[config.mk]
export PLATFORM = ihp-sg13g2
export DESIGN_NAME = ifu_fetch
export DESIGN_NICKNAME = d
export VERILOG_FILES = /design/src/rtl/ifu_pkg.sv /design/src/rtl/fetch_fifo.sv /design/src/rtl/ifu_fetch.sv
export SDC_FILE = /design/constraint.sdc
export NUM_CORES = 1
export LEC_CHECK = 0
export BUFFER_PORTS_ARGS = -buffer_cell sg13g2_buf_2
export CORE_ASPECT_RATIO = 0.5
export CORE_MARGIN = 25
export CORE_UTILIZATION = 51
export CTS_BUF_LIST = sg13g2_buf_4 sg13g2_buf_8
export DETAILED_ROUTE_END_ITERATION = 10
export HOLD_SLACK_MARGIN = 0.1
export PLACE_DENSITY = 0.74
export REMOVE_ABC_BUFFERS = 1
export SLEW_MARGIN = 20
export SYNTH_ARGS = -nofsm -noshare
export SYNTH_HDL_FRONTEND = slang
export SYNTH_SLANG_ARGS = --single-unit
[constraint.sdc]
create_clock -name clk -period 1.5 [get_ports clk]
set_input_delay 0.075 -clock clk [delete_from_list [all_inputs] [get_ports clk]]
set_output_delay 0.075 -clock clk [all_outputs]
set_load 0.05 [all_outputs]
[src/rtl/ifu_pkg.sv]
// Shared widths, constants and the fetch-entry layout for the instruction fetch unit.
package ifu_pkg;

  localparam int XLEN = 64;
  localparam int ILEN = 32;

  localparam logic [ILEN-1:0] NOP = 32'h0000_0013;

  typedef struct packed {
    logic [XLEN-1:0] pc;
    logic [ILEN-1:0] inst;
  } fetch_entry_t;

endpackage

[src/rtl/fetch_fifo.sv]
// Small synchronous FIFO with clear; head entry always sits in register slot 0,
// so the head output comes straight from a flop.
module fetch_fifo #(
  parameter int WIDTH = 8,
  parameter int DEPTH = 2,
  localparam int CW = $clog2(DEPTH + 1)
) (
  input  logic             clk,
  input  logic             rst,
  input  logic             clr,
  input  logic             push,
  input  logic [WIDTH-1:0] push_data,
  input  logic             pop,
  output logic [WIDTH-1:0] head,
  output logic [CW-1:0]    cnt
);

  logic [WIDTH-1:0] mem     [DEPTH];
  logic [WIDTH-1:0] mem_nxt [DEPTH];
  logic             do_push;
  logic             do_pop;
  logic [CW-1:0]    wr_idx;
  logic [CW-1:0]    cnt_nxt;

  always_comb begin
    do_pop  = pop && (cnt != '0);
    do_push = push && ((cnt != CW'(DEPTH)) || do_pop);
    wr_idx  = do_pop ? cnt - 1'b1 : cnt;

    mem_nxt = mem;
    if (do_pop) begin
      for (int i = 0; i < DEPTH - 1; i++) begin
        mem_nxt[i] = mem[i+1];
      end
    end
    if (do_push) begin
      for (int i = 0; i < DEPTH; i++) begin
        if (wr_idx == CW'(i)) begin
          mem_nxt[i] = push_data;
        end
      end
    end

    case ({do_push, do_pop})
      2'b10:   cnt_nxt = cnt + 1'b1;
      2'b01:   cnt_nxt = cnt - 1'b1;
      default: cnt_nxt = cnt;
    endcase
  end

  always_ff @(posedge clk) begin
    if (rst) begin
      cnt <= '0;
      for (int i = 0; i < DEPTH; i++) begin
        mem[i] <= '0;
      end
    end else if (clr) begin
      cnt <= '0;
    end else begin
      cnt <= cnt_nxt;
      mem <= mem_nxt;
    end
  end

  assign head = mem[0];

endmodule

[src/rtl/ifu_fetch.sv]
// Instruction fetch: credit-limited in-order requests, PC tag queue, registered
// instruction buffer, and flush handling that drops stale responses by count.
module ifu_fetch
  import ifu_pkg::*;
#(
  parameter int DEPTH = 2
) (
  input  logic            clk,
  input  logic            rst,
  input  logic [XLEN-1:0] pc_i,
  output logic            pc_hold_o,
  input  logic            flush_i,
  output logic            imem_req_valid_o,
  output logic [XLEN-1:0] imem_req_addr_o,
  input  logic            imem_req_ready_i,
  input  logic            imem_resp_valid_i,
  input  logic [ILEN-1:0] imem_resp_data_i,
  output logic            inst_valid_o,
  output logic [ILEN-1:0] inst_o,
  output logic [XLEN-1:0] inst_pc_o,
  input  logic            inst_ready_i
);

  localparam int CW = $clog2(DEPTH + 1);

  logic [CW-1:0]   out_cnt;
  logic [CW-1:0]   drop_cnt;
  logic [CW-1:0]   tag_cnt;
  logic [CW-1:0]   fifo_cnt;
  logic            credit;
  logic            req_fire;
  logic            resp_live;
  logic            inst_pop;
  logic [XLEN-1:0] tag_head;
  fetch_entry_t    buf_in;
  fetch_entry_t    buf_head;

  // Counting buffered plus outstanding entries guarantees a slot for every live response.
  assign credit = ({1'b0, out_cnt} + {1'b0, fifo_cnt}) < (CW+1)'(DEPTH);

  assign imem_req_valid_o = !rst && !flush_i && credit;
  assign imem_req_addr_o  = {pc_i[XLEN-1:2], 2'b00};
  assign req_fire         = imem_req_valid_o && imem_req_ready_i;
  assign pc_hold_o        = !req_fire && !flush_i;

  assign resp_live = imem_resp_valid_i && (drop_cnt == '0) && !flush_i && (tag_cnt != '0);
  assign inst_pop  = inst_valid_o && inst_ready_i && !flush_i;

  assign buf_in.pc   = tag_head;
  assign buf_in.inst = imem_resp_data_i;

  fetch_fifo #(
    .WIDTH (XLEN),
    .DEPTH (DEPTH)
  ) u_tag_q (
    .clk       (clk),
    .rst       (rst),
    .clr       (flush_i),
    .push      (req_fire),
    .push_data (pc_i),
    .pop       (resp_live),
    .head      (tag_head),
    .cnt       (tag_cnt)
  );

  fetch_fifo #(
    .WIDTH ($bits(fetch_entry_t)),
    .DEPTH (DEPTH)
  ) u_inst_buf (
    .clk       (clk),
    .rst       (rst),
    .clr       (flush_i),
    .push      (resp_live),
    .push_data (buf_in),
    .pop       (inst_pop),
    .head      (buf_head),
    .cnt       (fifo_cnt)
  );

  always_ff @(posedge clk) begin
    if (rst) begin
      out_cnt  <= '0;
      drop_cnt <= '0;
    end else begin
      case ({req_fire, imem_resp_valid_i})
        2'b10:   out_cnt <= out_cnt + 1'b1;
        2'b01:   out_cnt <= out_cnt - 1'b1;
        default: out_cnt <= out_cnt;
      endcase

      // out_cnt already includes earlier stale requests, so it replaces drop_cnt outright.
      if (flush_i) begin
        drop_cnt <= imem_resp_valid_i ? out_cnt - 1'b1 : out_cnt;
      end else if (imem_resp_valid_i && (drop_cnt != '0)) begin
        drop_cnt <= drop_cnt - 1'b1;
      end
    end
  end

  assign inst_valid_o = (fifo_cnt != '0);
  assign inst_o       = buf_head.inst;
  assign inst_pc_o    = buf_head.pc;

endmodule

Word level (Yosys, flattened, before mapping)
Index checks and enable logic that the tools add are counted.
Widths: inputs -> output; s select.

operators by class
  add/subtract/negate cells = 8
  magnitude comparators = 1
  equality and inequality tests = 10
  multiplexer cells = 16
  bitwise operators = 1
  reductions and logical operators = 32

operators by type and width
  operator             number
  $mux 96              3
  $mux 192             1
  $mux 64              3
  $mux 128             1
  $logic_and 1x1->1    14
  $reduce_bool 2->1    7
  $pmux 2 s2           3
  $eq 2x1->1 const B   5
  $mux 2               5
  $sub 2x1->2 const B  4
  $add 2x1->2 const B  3
  $eq 2x2->1 const B   3
  $logic_not 2->1      3
  $reduce_and 3->1     2
  $ne 2x2->1 const B   2
  $add 2x2->3          1
  $logic_not 1->1      3
  $lt 3x2->1 const B   1
  $logic_or 1x1->1     2
  $reduce_or 2->1      1
  $not 1->1            1

storage, ports and cells
  bits in registers = 328
  bits of input ports = 102
  output and inout bits = 163
  word-level logic and storage cells = 76

Longest topological paths before layout
Gate-level depths: netlist (run 1).

  word-level depth = 9
  depth in mapped cells = 10
  depth with buffers taken out = 5

Modules after synthesis
Synthesis (run 1) repeated with hierarchy kept, for this count alone.

second synthesis, totals
  cell total of the unflattened synthesis = 1754
  area total of the unflattened synthesis = 32586.1 um^2

modules (own cells, without submodules)
  module                    instances  cells each  area each (um^2)  seq. area each (um^2)
  fetch_fifo at u_inst_buf  1          986         18702.9           9503.8
  fetch_fifo at u_tag_q     1          667         12908.9           6368.5
  ifu_fetch                 1          101         974.3             196.0

Least setup slack after synthesis (run 1)
OpenSTA, ideal clock, no wires.

  path type = reg-to-reg
  start point = register u_inst_buf.cnt[1]
  end point = register u_inst_buf.mem, in the netlist u_inst_buf.head[0]
  setup time = 0.131 ns
  arrival time = 1.133 ns
  required time = 1.369 ns
  path slack = 0.236 ns
  cell stages (with the launch flop) = 9
  path buffers = 4
  period minus slack after synthesis = 1.264 ns
  cell sequence = dfrbpq_1 -> buf_4 -> or2_1 -> nor2b_1 -> buf_1 -> buf_2 -> buf_1 -> a221oi_1 -> nor3_1

between the ends
  longest elaborated chain between the ends = 8
  elaborated cells between the ends (all ways) = 13
  classes of those cells = add/sub: 1; eq/ne: 1; mux: 4; reduce/logical: 7

RTL lines
  element                          RTL line          source
  from (decl)                      fetch_fifo.sv:15  output logic [CW-1:0] cnt
  from (signal assigned)           fetch_fifo.sv:60  cnt <= cnt_nxt;
  $reduce_bool 2->1 *              ifu_fetch.sv:100  assign inst_valid_o = (fifo_cnt != '0);
  net inst_valid_o                 ifu_fetch.sv:18   output logic inst_valid_o,
  $logic_and 1x1->1 (2 in series)  ifu_fetch.sv:47   assign inst_pop = inst_valid_o && inst_ready_i && !flush_i;
  $logic_and 1x1->1 *              fetch_fifo.sv:26  do_pop = pop && (cnt != '0);
  $mux 2                           fetch_fifo.sv:28  wr_idx = do_pop ? cnt - 1'b1 : cnt;
  $logic_not 2->1                  fetch_fifo.sv:38  if (wr_idx == CW'(i)) begin
  $mux 96                          fetch_fifo.sv:38
  $mux 192 *                       fetch_fifo.sv:36  if (do_push) begin
  to (signal assigned)             fetch_fifo.sv:61  mem <= mem_nxt;
  to (decl)                        fetch_fifo.sv:18  logic [WIDTH-1:0] mem [DEPTH];

Mark *: on every way through the listed nets, which the timed path passes. The rest lies on a longest branch.
A chain may end at the register's enable or synchronous reset.

Worst setup path after layout (run 1)
  start point = input port rst
  end point = register u_tag_q.mem[17] in the netlist's numbering

between the ends
  longest elaborated chain between the ends = 6

RTL lines
  element                            RTL line          source
  from (decl)                        ifu_fetch.sv:9    input logic rst,
  $logic_not 1->1                    ifu_fetch.sv:41   assign imem_req_valid_o = !rst && !flush_i && credit;
  $logic_and 1x1->1 (2 in series)    ifu_fetch.sv:41
  $logic_and 1x1->1                  ifu_fetch.sv:43   assign req_fire = imem_req_valid_o && imem_req_ready_i;
  $logic_and 1x1->1                  fetch_fifo.sv:27  do_push = push && ((cnt != CW'(DEPTH)) || do_pop);
  $reduce_and 3->1 (no source line)  n/a
  to (signal assigned)               fetch_fifo.sv:61
  to (decl)                          fetch_fifo.sv:18

Parallel ways exist; a longest one is shown, timed or not.

==> impl_metrics.json, run 1 <==
{
  "outcome": "finished, final reports clean",
  "maxCapViolations": 0,
  "clock_latency_ps": 310,
  "drc_errors": 0,
  "power_mw": 18.2,
  "cts_buffers": 50,
  "io_pins": 265,
  "switching_share_pct": 16.2,
  "ir_worst_vdd_mv": 10.0,
  "yosys_warnings": 1,
  "n_fill_cell": 2765,
  "synthMuxAreaShare_pct": 0.248,
  "synth_top_area_cell": "dfrbpq_1",
  "synth_xor_area_share_pct": 0.248,
  "ant_nets": 0,
  "diodes": 0,
  "netlist_instances": 1792,
  "crit_path_max_fanout": 8,
  "reg2regPathDepth": 8,
  "worstPathCellList": "dlygate4sd3_1, buf_4, buf_1, buf_1, buf_1, buf_1, buf_1, nand3b_1, o21ai_1",
  "yosysUniqueCellTypes": 31,
  "firstDrtPassIters": 5,
  "fmax_mhz": 705,
  "worstSetupStartpointType": "input port",
  "holdCritPathClass": "in -> reg",
  "vias_per_cell": 5.58,
  "hold_viol": 0,
  "reg2reg_to": "u_inst_buf.head[84]",
  "p_seq_share_pct": 66.3,
  "hpwl_um": 48300,
  "nWellTaps": 0,
  "crit_top_cell": "buf_1",
  "drv_fanout": 0,
  "path_clk_slew_ps": 40,
  "routed_wl_um": 62700,
  "yosys.area_share.simple_pct": 19.1,
  "fin_tns_setup_ps": 0,
  "portBuffers": 262,
  "reg2reg_slack_ps": 120,
  "pwr-share-clk_pct": 27.6,
  "slowest_delay_ps": 350,
  "nNetsFinal": 2608,
  "clockBufferDepth": 3,
  "synth_seq_cells": 328,
  "cpMaxStageDelayCell": "dlygate4sd3_1",
  "drive_above_1_share_pct": 16.6,
  "htree_levels": 3,
  "worst_slew_pin_slew_ps": 193,
  "start_util_pct": 52.0,
  "holdCritStartpoint": "flush_i",
  "antenna_found_initial": 0,
  "drt_iter0_markers": 871,
  "regToRegStartpoint": "u_inst_buf.cnt[1]",
  "die_y_um": 219,
  "seq_area_frac_synth_pct": 55.0,
  "cts.sinks": 328,
  "criticalPathCategory": "in -> reg",
  "finalCritPeriodShare_pct": 94.5,
  "synth_area_leaders": "dfrbpq_1, a221oi_1, nand2_1, buf_1, a21oi_1",
  "maxSlewViolCount": 0,
  "endpoint_kind": "flip-flop",
  "synth_compound_area_share_pct": 15.3,
  "gr-total-overflow": 0,
  "synth_comb_area_leader": "simple AND/OR/NAND/NOR gates",
  "fp.dieW_um": 389,
  "min_to": "u_tag_q.cnt[0]",
  "cts_root_buf": "buf_8",
  "routedWlPerCell_um": 25.0,
  "crit_required_ps": 1680,
  "num_vias": 14008,
  "leakagePower_nw": 1410,
  "core_sq_um": 56200,
  "power.switching_mw": 2.94,
  "power_density_nw_per_um2": 488,
  "yosysTopAreaCellShare_pct": 55.0,
  "area_growth_pct": 27.4,
  "worstHoldPathCells": 5,
  "setup_viol": 0,
  "cts_tree": "built",
  "grt_pass1_wl_um": 97300,
  "dieArea_sq_um": 85200,
  "rows": 44,
  "synth_area_sq_um": 29200,
  "track_usage_pct": 9.42,
  "gp_congestion": 0.463,
  "arrival_ps": 1600,
  "grt_start_max_net_pins": 9,
  "post-route-min-period_ps": 1420,
  "maxSlewHeadroom_pct": 92.3,
  "internal_power_mw": 15.2,
  "avgSynthCellArea_sq_um": 16.3,
  "combPwrFrac_pct": 6.1,
  "grt_pass1_vias": 14255,
  "synthFlopType": "dfrbpq_1",
  "finalClockSkew_ps": 12.1
}
==> flip-flops by register name, indices dropped and copies added (netlist names) <==
signal           count
u_inst_buf.head     96
u_inst_buf.mem      96
u_tag_q.head        64
u_tag_q.mem         64
drop_cnt             2
out_cnt              2
u_inst_buf.cnt       2
u_tag_q.cnt          2
==> worst max path at each step <==
stage                     depth (start not counted)  slack, ps              start             endpoint
after global routing                              9         -2  u_inst_buf.cnt[1]     u_tag_q.head[12]
after detailed placement                          8         -4  u_inst_buf.cnt[1]     u_tag_q.head[49]
final                                             9         80                rst      u_tag_q.mem[17]
after CTS                                         8          3  u_inst_buf.cnt[1]     u_tag_q.head[49]
after floorplan                                   5      -3330  u_inst_buf.cnt[1]  u_inst_buf.head[68]
after global placement                            8         90                rst       u_tag_q.mem[0]
==> worst max-delay path, delay by kind of cell <==
kind	cells	cell delay [ps]
buffers and inverters	7	1350
AO/OA/AOI/OAI	1	50
AND/OR/NAND/NOR	1	110
==> final cells by class <==
type | instances | area, sq um | area share, %
Sequential cell | 328 | 16100 | 43.2
Inverter | 65 | 354 | 0.950
Tie cell | 330 | 2400 | 6.43
Clock buffer | 57 | 1340 | 3.61
Multi-Input combinational cell | 1072 | 10200 | 27.5
Timing Repair Buffer | 659 | 6850 | 18.4
==> layout by cell type, fill, tap and decap left out, types with 3 or more instances in the layout <==
master and n:
a21oi_1 176, inv_1 65, nand3b_1 57, nor2b_1 106, nand2b_1 5, dfrbpq_1 326, xnor2_1 4, mux2_1 4
tiehi 328, o21ai_1 56, buf_4 22, buf_1 207, a221oi_1 159, or2_1 3, buf_8 82, buf_2 304
nand2_1 278, dlygate4sd3_1 100, nor2_1 107, nor3_1 98
==> synthesized netlist by cell type, types with 7 or more instances <==
library cell / number
a21oi_1: 177
nor2b_1: 106
nand2_1: 278
nor3_1: 98
a221oi_1: 159
dfrbpq_1: 328
buf_2: 36
nor2_1: 107
o21ai_1: 56
nand3b_1: 57
buf_1: 275
inv_1: 65
buf_8: 7
buf_4: 7
==> metal layers <==
layer / global-route usage, % / vias to the layer above / wire (um)
Metal3: 13.0 / 313 / 22900
Metal4: 0.268 / 0 / 2190
Metal2: 25.7 / 6320 / 37600
Metal1: - / 7375 / -
Metal5: 0 / - / 0
==> power groups by stage <==
stage / sequential, mW / clock (mW) / combinational (mW)
after global routing: 12.1 / 5.39 / 1.20
after global placement: 12.2 / 0 / 0.892
after floorplan: 12.2 / 0 / 0.344
after detailed placement: 12.2 / 0 / 0.903
after CTS: 12.1 / 5.07 / 1.07
final: 12.1 / 5.02 / 1.10
==> per-stage QoR <==
| stage | instance area (sq um) | util (%) | hold WS (ps) | std cells | setup WS (ps) |
|---|---|---|---|---|---|
| floorplan | 29000 | - | 128 | 1795 | -3330 |
| global placement | 34100 | 60.6 | 255 | 2339 | 94.4 |
| detailed placement | 34100 | 60.7 | 258 | 2343 | -4.35 |
| CTS | 37100 | 66.1 | 188 | 2507 | 3.32 |
| global route | 37200 | 66.3 | 227 | 2511 | -1.70 |
| finish | 37200 | 66.3 | 242 | 2511 | 82.0 |
==> kinds of logic (layout without fill, tap and decap cells) <==
logic type | Yosys count | after routing
buf+inv | 390 | 781
other cells | 2 | 330
mux | 4 | 4
xor+xnor | 5 | 5
flops | 328 | 328
compound gates | 396 | 396
simple gates | 667 | 667
==> what timing repair did <==
| action | 4_1_cts | 5_1_grt |
|---|---|---|
| setup buffers | 7 | 6 |
| hold buffers | 100 | 0 |
| gates resized for setup | 1 | 21 |
| endpoints found under the setup margin | 5 | 115 |
| hold endpoints to repair | 199 | 0 |
| pin swaps | 2 | 6 |
Note: power is estimated with default switching activity, not from simulation.
==> inputs of run 2 (changes only) <==
- PLACE_DENSITY: 0.74 -> 0.77
- clock period: 1.5 -> 1.3 ns (I/O delays scaled with it)
==> run 2 against run 1 <==
Net effect: the flow now finishes with violations (setup timing); critical path depth grew 1; combinational power grew 32%; non-clock buffer count grew 33; first-iteration DRC count grew 12%; routed wire length grew 10%; clock skew shrank 3.0 ps; total power grew 16%; worst hold slack lost 91 ps; final area grew 6.9%; largest power group unchanged; highest routed layer is now Metal5.
==> impl_metrics.json, run 2 (synthesis gave the netlist of run 1 again) <==
{
  "num_vias": 14872,
  "maxCapViolations": 0,
  "clock_latency_ps": 300,
  "ant_nets": 0,
  "rsz0062_at_grt": "true",
  "routed_wl_um": 69000,
  "final_area_sq_um": 39800,
  "dieArea_sq_um": 85200,
  "clockBufferDepth": 3,
  "wl_metal3_um": 24900,
  "finalClockSkew_ps": 9.14,
  "gr-total-overflow": 0,
  "power_density_nw_per_um2": 532,
  "drv_fanout": 0,
  "vias_per_cell": 5.85,
  "endpoint_kind": "flip-flop",
  "p_seq_share_pct": 65.9,
  "fp.dieW_um": 389,
  "cts_tree": "built",
  "path_delay_family": "buffers and inverters",
  "htree_levels": 3,
  "fin_cells": 2544,
  "cts.sinks": 328,
  "final_cell_mix": "buf_2, tiehi, dfrbpq_1",
  "worst_slack_ps": -66.0,
  "cpMaxStageDelayCell": "dfrbpq_2",
  "routedWlPerCell_um": 27.1,
  "core_sq_um": 56200,
  "setup_viol": 67,
  "start_util_pct": 52.0,
  "area_growth_pct": 36.2,
  "gp_congestion": 0.467,
  "postPlaceCellArea_sq_um": 34700,
  "holdCritPathClass": "in -> reg",
  "hpwl_um": 49600,
  "nNetsFinal": 2641,
  "crit_path_max_fanout": 8,
  "die_y_um": 219,
  "n_fill_cell": 2368,
  "portBuffers": 262,
  "hold_viol": 0,
  "crit_required_ps": 1430,
  "cts_root_buf": "buf_8",
  "diodes": 0,
  "wl_metal2_um": 41000,
  "path_clk_slew_ps": 30,
  "ir_worst_vdd_mv": 14.2,
  "leakagePower_nw": 1360,
  "violations": "setup timing",
  "worst-path-buf-inv": 5,
  "grt_pass1_wl_um": 103000,
  "fmax_mhz": 732,
  "pwr-share-clk_pct": 27.3,
  "worstSetupStartpointType": "flip-flop",
  "crit_top_cell": "buf_16",
  "arrival_ps": 1500,
  "firstDrtPassIters": 8,
  "dp.cells": 2348,
  "switching_share_pct": 16.3,
  "criticalPathCategory": "reg -> reg",
  "rows": 44,
  "post-route-min-period_ps": 1370,
  "combPwrFrac_pct": 6.8,
  "track_usage_pct": 10.0,
  "drc_errors": 0,
  "worstPathCellList": "nor4_2, nand3b_1, buf_4, nor3_2, buf_2, buf_8, buf_16, buf_16, a21oi_2, a221oi_1",
  "drive_above_1_share_pct": 23.9,
  "maxSlewHeadroom_pct": 91.8,
  "cts_buffers": 50,
  "worst_slew_pin_slew_ps": 205,
  "drt_iter0_markers": 979,
  "io_pins": 265,
  "maxSlewViolCount": 0,
  "outcome": "finished with violations",
  "antenna_found_initial": 0,
  "slowest_delay_ps": 190,
  "nWellTaps": 0,
  "grt_start_max_net_pins": 9,
  "fin_util_pct": 70.8,
  "layout_commonest_cell": "buf_2",
  "top_layer_used": "Metal5",
  "power.switching_mw": 3.45,
  "dr_wl_metal4_um": 3000,
  "grt_pass1_vias": 14703,
  "finalCritPeriodShare_pct": 105,
  "internal_power_mw": 17.7
}
run 2: routing by layer:
metal   vias to the layer above  global-route usage (%)
Metal3                      487                    13.7
Metal4                       10                   0.228
Metal5                        -                       0
Metal2                     6919                    27.8
Metal1                     7456                       -
run 2: metrics by stage:
step / hold WS (ps) / setup slack (ps) / power, mW / setup TNS (ps)
6_report: 150 / -66.0 / 21.2 / -1360
5_1_grt: 153 / -182 / 21.7 / -13330
4_1_cts: 113 / -51.9 / 21.1 / -1830
3_5_place_dp: 247 / -125 / 15.1 / -7070
3_3_place_gp: 246 / -86.4 / 15.1 / -3950
2_1_floorplan: 118 / -3530 / 14.5 / -835380
run 2: worst paths after layout:
path / slack (ps) / end / cells past startpoint / startpoint
worst max-delay path: -70 / u_tag_q.head[32] / 10 / out_cnt[1]
worst min-delay path: 150 / drop_cnt[1] / 5 / imem_resp_valid_i
worst max register to register: -70 / u_tag_q.head[32] / 10 / out_cnt[1]
worst min register to register: 300 / u_inst_buf.mem[11] / 2 / u_inst_buf.mem[11]
run 2: what timing repair did:
| item | 4_1_cts | 5_1_grt |
|---|---|---|
| setup endpoints to repair | 188 | 297 |
| hold buffers | 100 | 0 |
| resized for setup | 77 | 185 |
| endpoints found under the hold margin | 196 | 0 |
| pin swaps | 45 | 49 |
| setup buffers | 19 | 27 |
run 2: final cells by class:
class,instances,area (sq um),area share (%)
Sequential cell,328,16100,40.4
Multi-Input combinational cell,1072,10600,26.7
Timing Repair Buffer,692,9020,22.7
Tie cell,330,2400,6.02
Clock buffer,57,1340,3.38
Inverter,65,354,0.889
run 2: power groups by stage:
stage	logic (mW)	registers (mW)	clock network, mW
global placement	1.06	14.1	0
CTS	1.33	13.9	5.80
floorplan	0.397	14.1	0
detailed placement	1.08	14.1	0
global route	1.56	13.9	6.16
finish	1.45	13.9	5.78
run 2: worst min-delay path, stage by stage:
cell and delay (ps):
buf_2 60, buf_1 100, nand2b_1 70, a22oi_1 80, nor2_1 40
==> inputs of run 3 (changes only) <==
- REMOVE_ABC_BUFFERS: 1 -> unset
==> run 3 against run 2 <==
Net effect: the flow still finishes with violations (setup timing); non-clock buffer count is 5 higher; combinational power is 4% lower; via count is 1.9% lower; clock power hardly changed; setup slack better by 36 ps; utilization is 0.49 points lower; first-iteration DRC count is 4.3% lower; clock skew is 1.9 ps lower; sequential share of layout area is 0.28 points higher; count of clock-buffer cells in the layout stayed put; largest power group unchanged.
==> impl_metrics.json, run 3 (synthesis gave the netlist of run 1 again) <==
{
  "outcome": "finished with violations",
  "violations": "setup timing",
  "path_delay_family": "simple AND/OR/NAND/NOR gates",
  "crit_required_ps": 1470,
  "arrival_ps": 1500,
  "fin_tns_setup_ps": -287,
  "drv_fanout": 0,
  "diodes": 0,
  "reg2reg_to": "u_tag_q.head[40]",
  "fin_worst_hold_slack_ps": 151,
  "portBuffers": 262,
  "regToRegStartpoint": "out_cnt[1]",
  "vias_per_cell": 5.73,
  "maxSlewHeadroom_pct": 92.2,
  "power_density_nw_per_um2": 535,
  "wl_metal2_um": 38700,
  "final_cell_mix": "tiehi, dfrbpq_1, buf_2",
  "postPlaceCellArea_sq_um": 34900,
  "finalCritPeriodShare_pct": 102,
  "cpMaxStageDelayCell": "dfrbpq_2",
  "grt_start_max_net_pins": 9,
  "worstHoldPathCells": 5,
  "crit_top_cell": "buf_16",
  "hold_viol": 0,
  "rsz0062_at_grt": "true",
  "fp.dieW_um": 389,
  "holdCritPathClass": "in -> reg",
  "path_depth": 9,
  "worst-path-buf-inv": 4,
  "wl_metal3_um": 24800,
  "internal_power_mw": 17.7,
  "fin_cells": 2549,
  "dr_wl_metal4_um": 2860,
  "antenna_found_initial": 0,
  "ant_nets": 0,
  "start_util_pct": 52.0,
  "io_pins": 265,
  "switching_share_pct": 16.4,
  "power.switching_mw": 3.46,
  "worstPathCellList": "nor4_2, nand3b_1, nor3_2, buf_8, buf_16, buf_16, buf_16, a21oi_2, a221oi_1",
  "track_usage_pct": 9.56,
  "num_vias": 14595,
  "endpoint_kind": "flip-flop",
  "clock_latency_ps": 310,
  "maxCapViolations": 0,
  "cts_tree": "built",
  "post-route-min-period_ps": 1330,
  "criticalPathCategory": "reg -> reg",
  "pwr-share-clk_pct": 27.5,
  "htree_levels": 3,
  "nNetsFinal": 2646,
  "dp.cells": 2364,
  "reg2regPathDepth": 9,
  "cts_buffers": 50,
  "firstDrtPassIters": 5,
  "area_growth_pct": 35.2,
  "final_area_sq_um": 39500,
  "cts.sinks": 328,
  "worst_slew_pin_slew_ps": 195,
  "grt_pass1_wl_um": 98500,
  "reg2reg_slack_ps": -30,
  "power_mw": 21.1,
  "nWellTaps": 0,
  "clockBufferDepth": 3,
  "path_clk_slew_ps": 40,
  "worstSetupStartpointType": "flip-flop",
  "ir_worst_vdd_mv": 13.6,
  "routedWlPerCell_um": 26.0,
  "combPwrFrac_pct": 6.6,
  "maxSlewViolCount": 0,
  "rows": 44,
  "die_y_um": 219,
  "dieArea_sq_um": 85200,
  "hpwl_um": 47800,
  "gr-total-overflow": 0,
  "layout_commonest_cell": "tiehi",
  "drc_errors": 0,
  "drt_iter0_markers": 937,
  "routed_wl_um": 66400,
  "worst_slack_ps": -29.6,
  "fmax_mhz": 752,
  "setup_viol": 35,
  "holdCritStartpoint": "imem_resp_valid_i",
  "drive_above_1_share_pct": 21.4,
  "leakagePower_nw": 1360,
  "core_sq_um": 56200,
  "grt_pass1_vias": 14528,
  "cts_root_buf": "buf_8",
  "slowest_delay_ps": 190,
  "finalClockSkew_ps": 7.23,
  "p_seq_share_pct": 65.9,
  "crit_path_max_fanout": 8,
  "gp_congestion": 0.486,
  "min_to": "drop_cnt[1]"
}
-- run 3: cell types whose count changed in the layout (fill, tap and decap cells not counted), moves of 2 or more --
cell and change:
buf_1 +33, a21oi_1 +18, a21oi_2 -18, buf_2 -19
dlygate4sd3_1 +2, nand2_1 +4, buf_4 -6, buf_8 -4
nor2_2 -8, nor2_1 +8, nand2_2 -4
-- run 3: power groups by stage --
stage / Sequential [mW] / Clock (mW) / Combinational [mW]
finish: 13.9 / 5.81 / 1.39
floorplan: 14.0 / 0 / 0.725
detailed placement: 14.1 / 0 / 1.06
global route: 13.9 / 6.22 / 1.50
global placement: 14.1 / 0 / 1.05
CTS: 13.9 / 5.83 / 1.28
-- run 3: worst min-delay path, stage by stage --
cell	delay (ps)
buf_2	70
buf_1	90
nand2b_1	50
a22oi_1	70
nor2_1	50
-- run 3: worst max-delay path by stage --
| stage | to | from | slack, ps |
|---|---|---|---|
| final | u_tag_q.head[40] | out_cnt[1] | -30 |
| after global routing | u_tag_q.head[40] | out_cnt[1] | -140 |
| after CTS | pc_hold_o | out_cnt[1] | -10 |
| after detailed placement | u_inst_buf.head[19] | u_inst_buf.cnt[1] | -150 |
| after global placement | u_inst_buf.mem[51] | u_inst_buf.cnt[1] | -10 |
| after floorplan | u_inst_buf.head[0] | u_inst_buf.cnt[1] | 40 |
-- run 3: timing repair --
item,in CTS,in global routing
hold buffers,102,0
resized for setup,33,145
hold endpoints to repair,197,0
setup buffers,8,21
endpoints found under the setup margin,106,257
pin swaps,9,56
-- run 3: final cells by class --
class,instances,area (sq um)
clock buffers,57,1340
fillers,2438,16700
inverters,65,354
multi-input cells,1072,10500
flip-flops and latches,328,16100
tie cells,330,2400
repair buffers,697,8890
-- run 3: metrics by stage --
stage          setup WS [ps]  util (%)
6_report               -29.6      70.3
5_1_grt                 -139      70.3
4_1_cts                -9.75      67.9
3_5_place_dp            -152      62.1
3_3_place_gp           -13.9      62.1
2_1_floorplan           36.1         -
-- run 3: routing by layer --
metal / global-route usage (%) / up-vias / share of wire, %
Metal5: 0 / - / 0.0045
Metal4: 0.189 / 2 / 4.3
Metal3: 13.4 / 478 / 37
Metal2: 26.0 / 6658 / 58
Metal1: - / 7457 / -
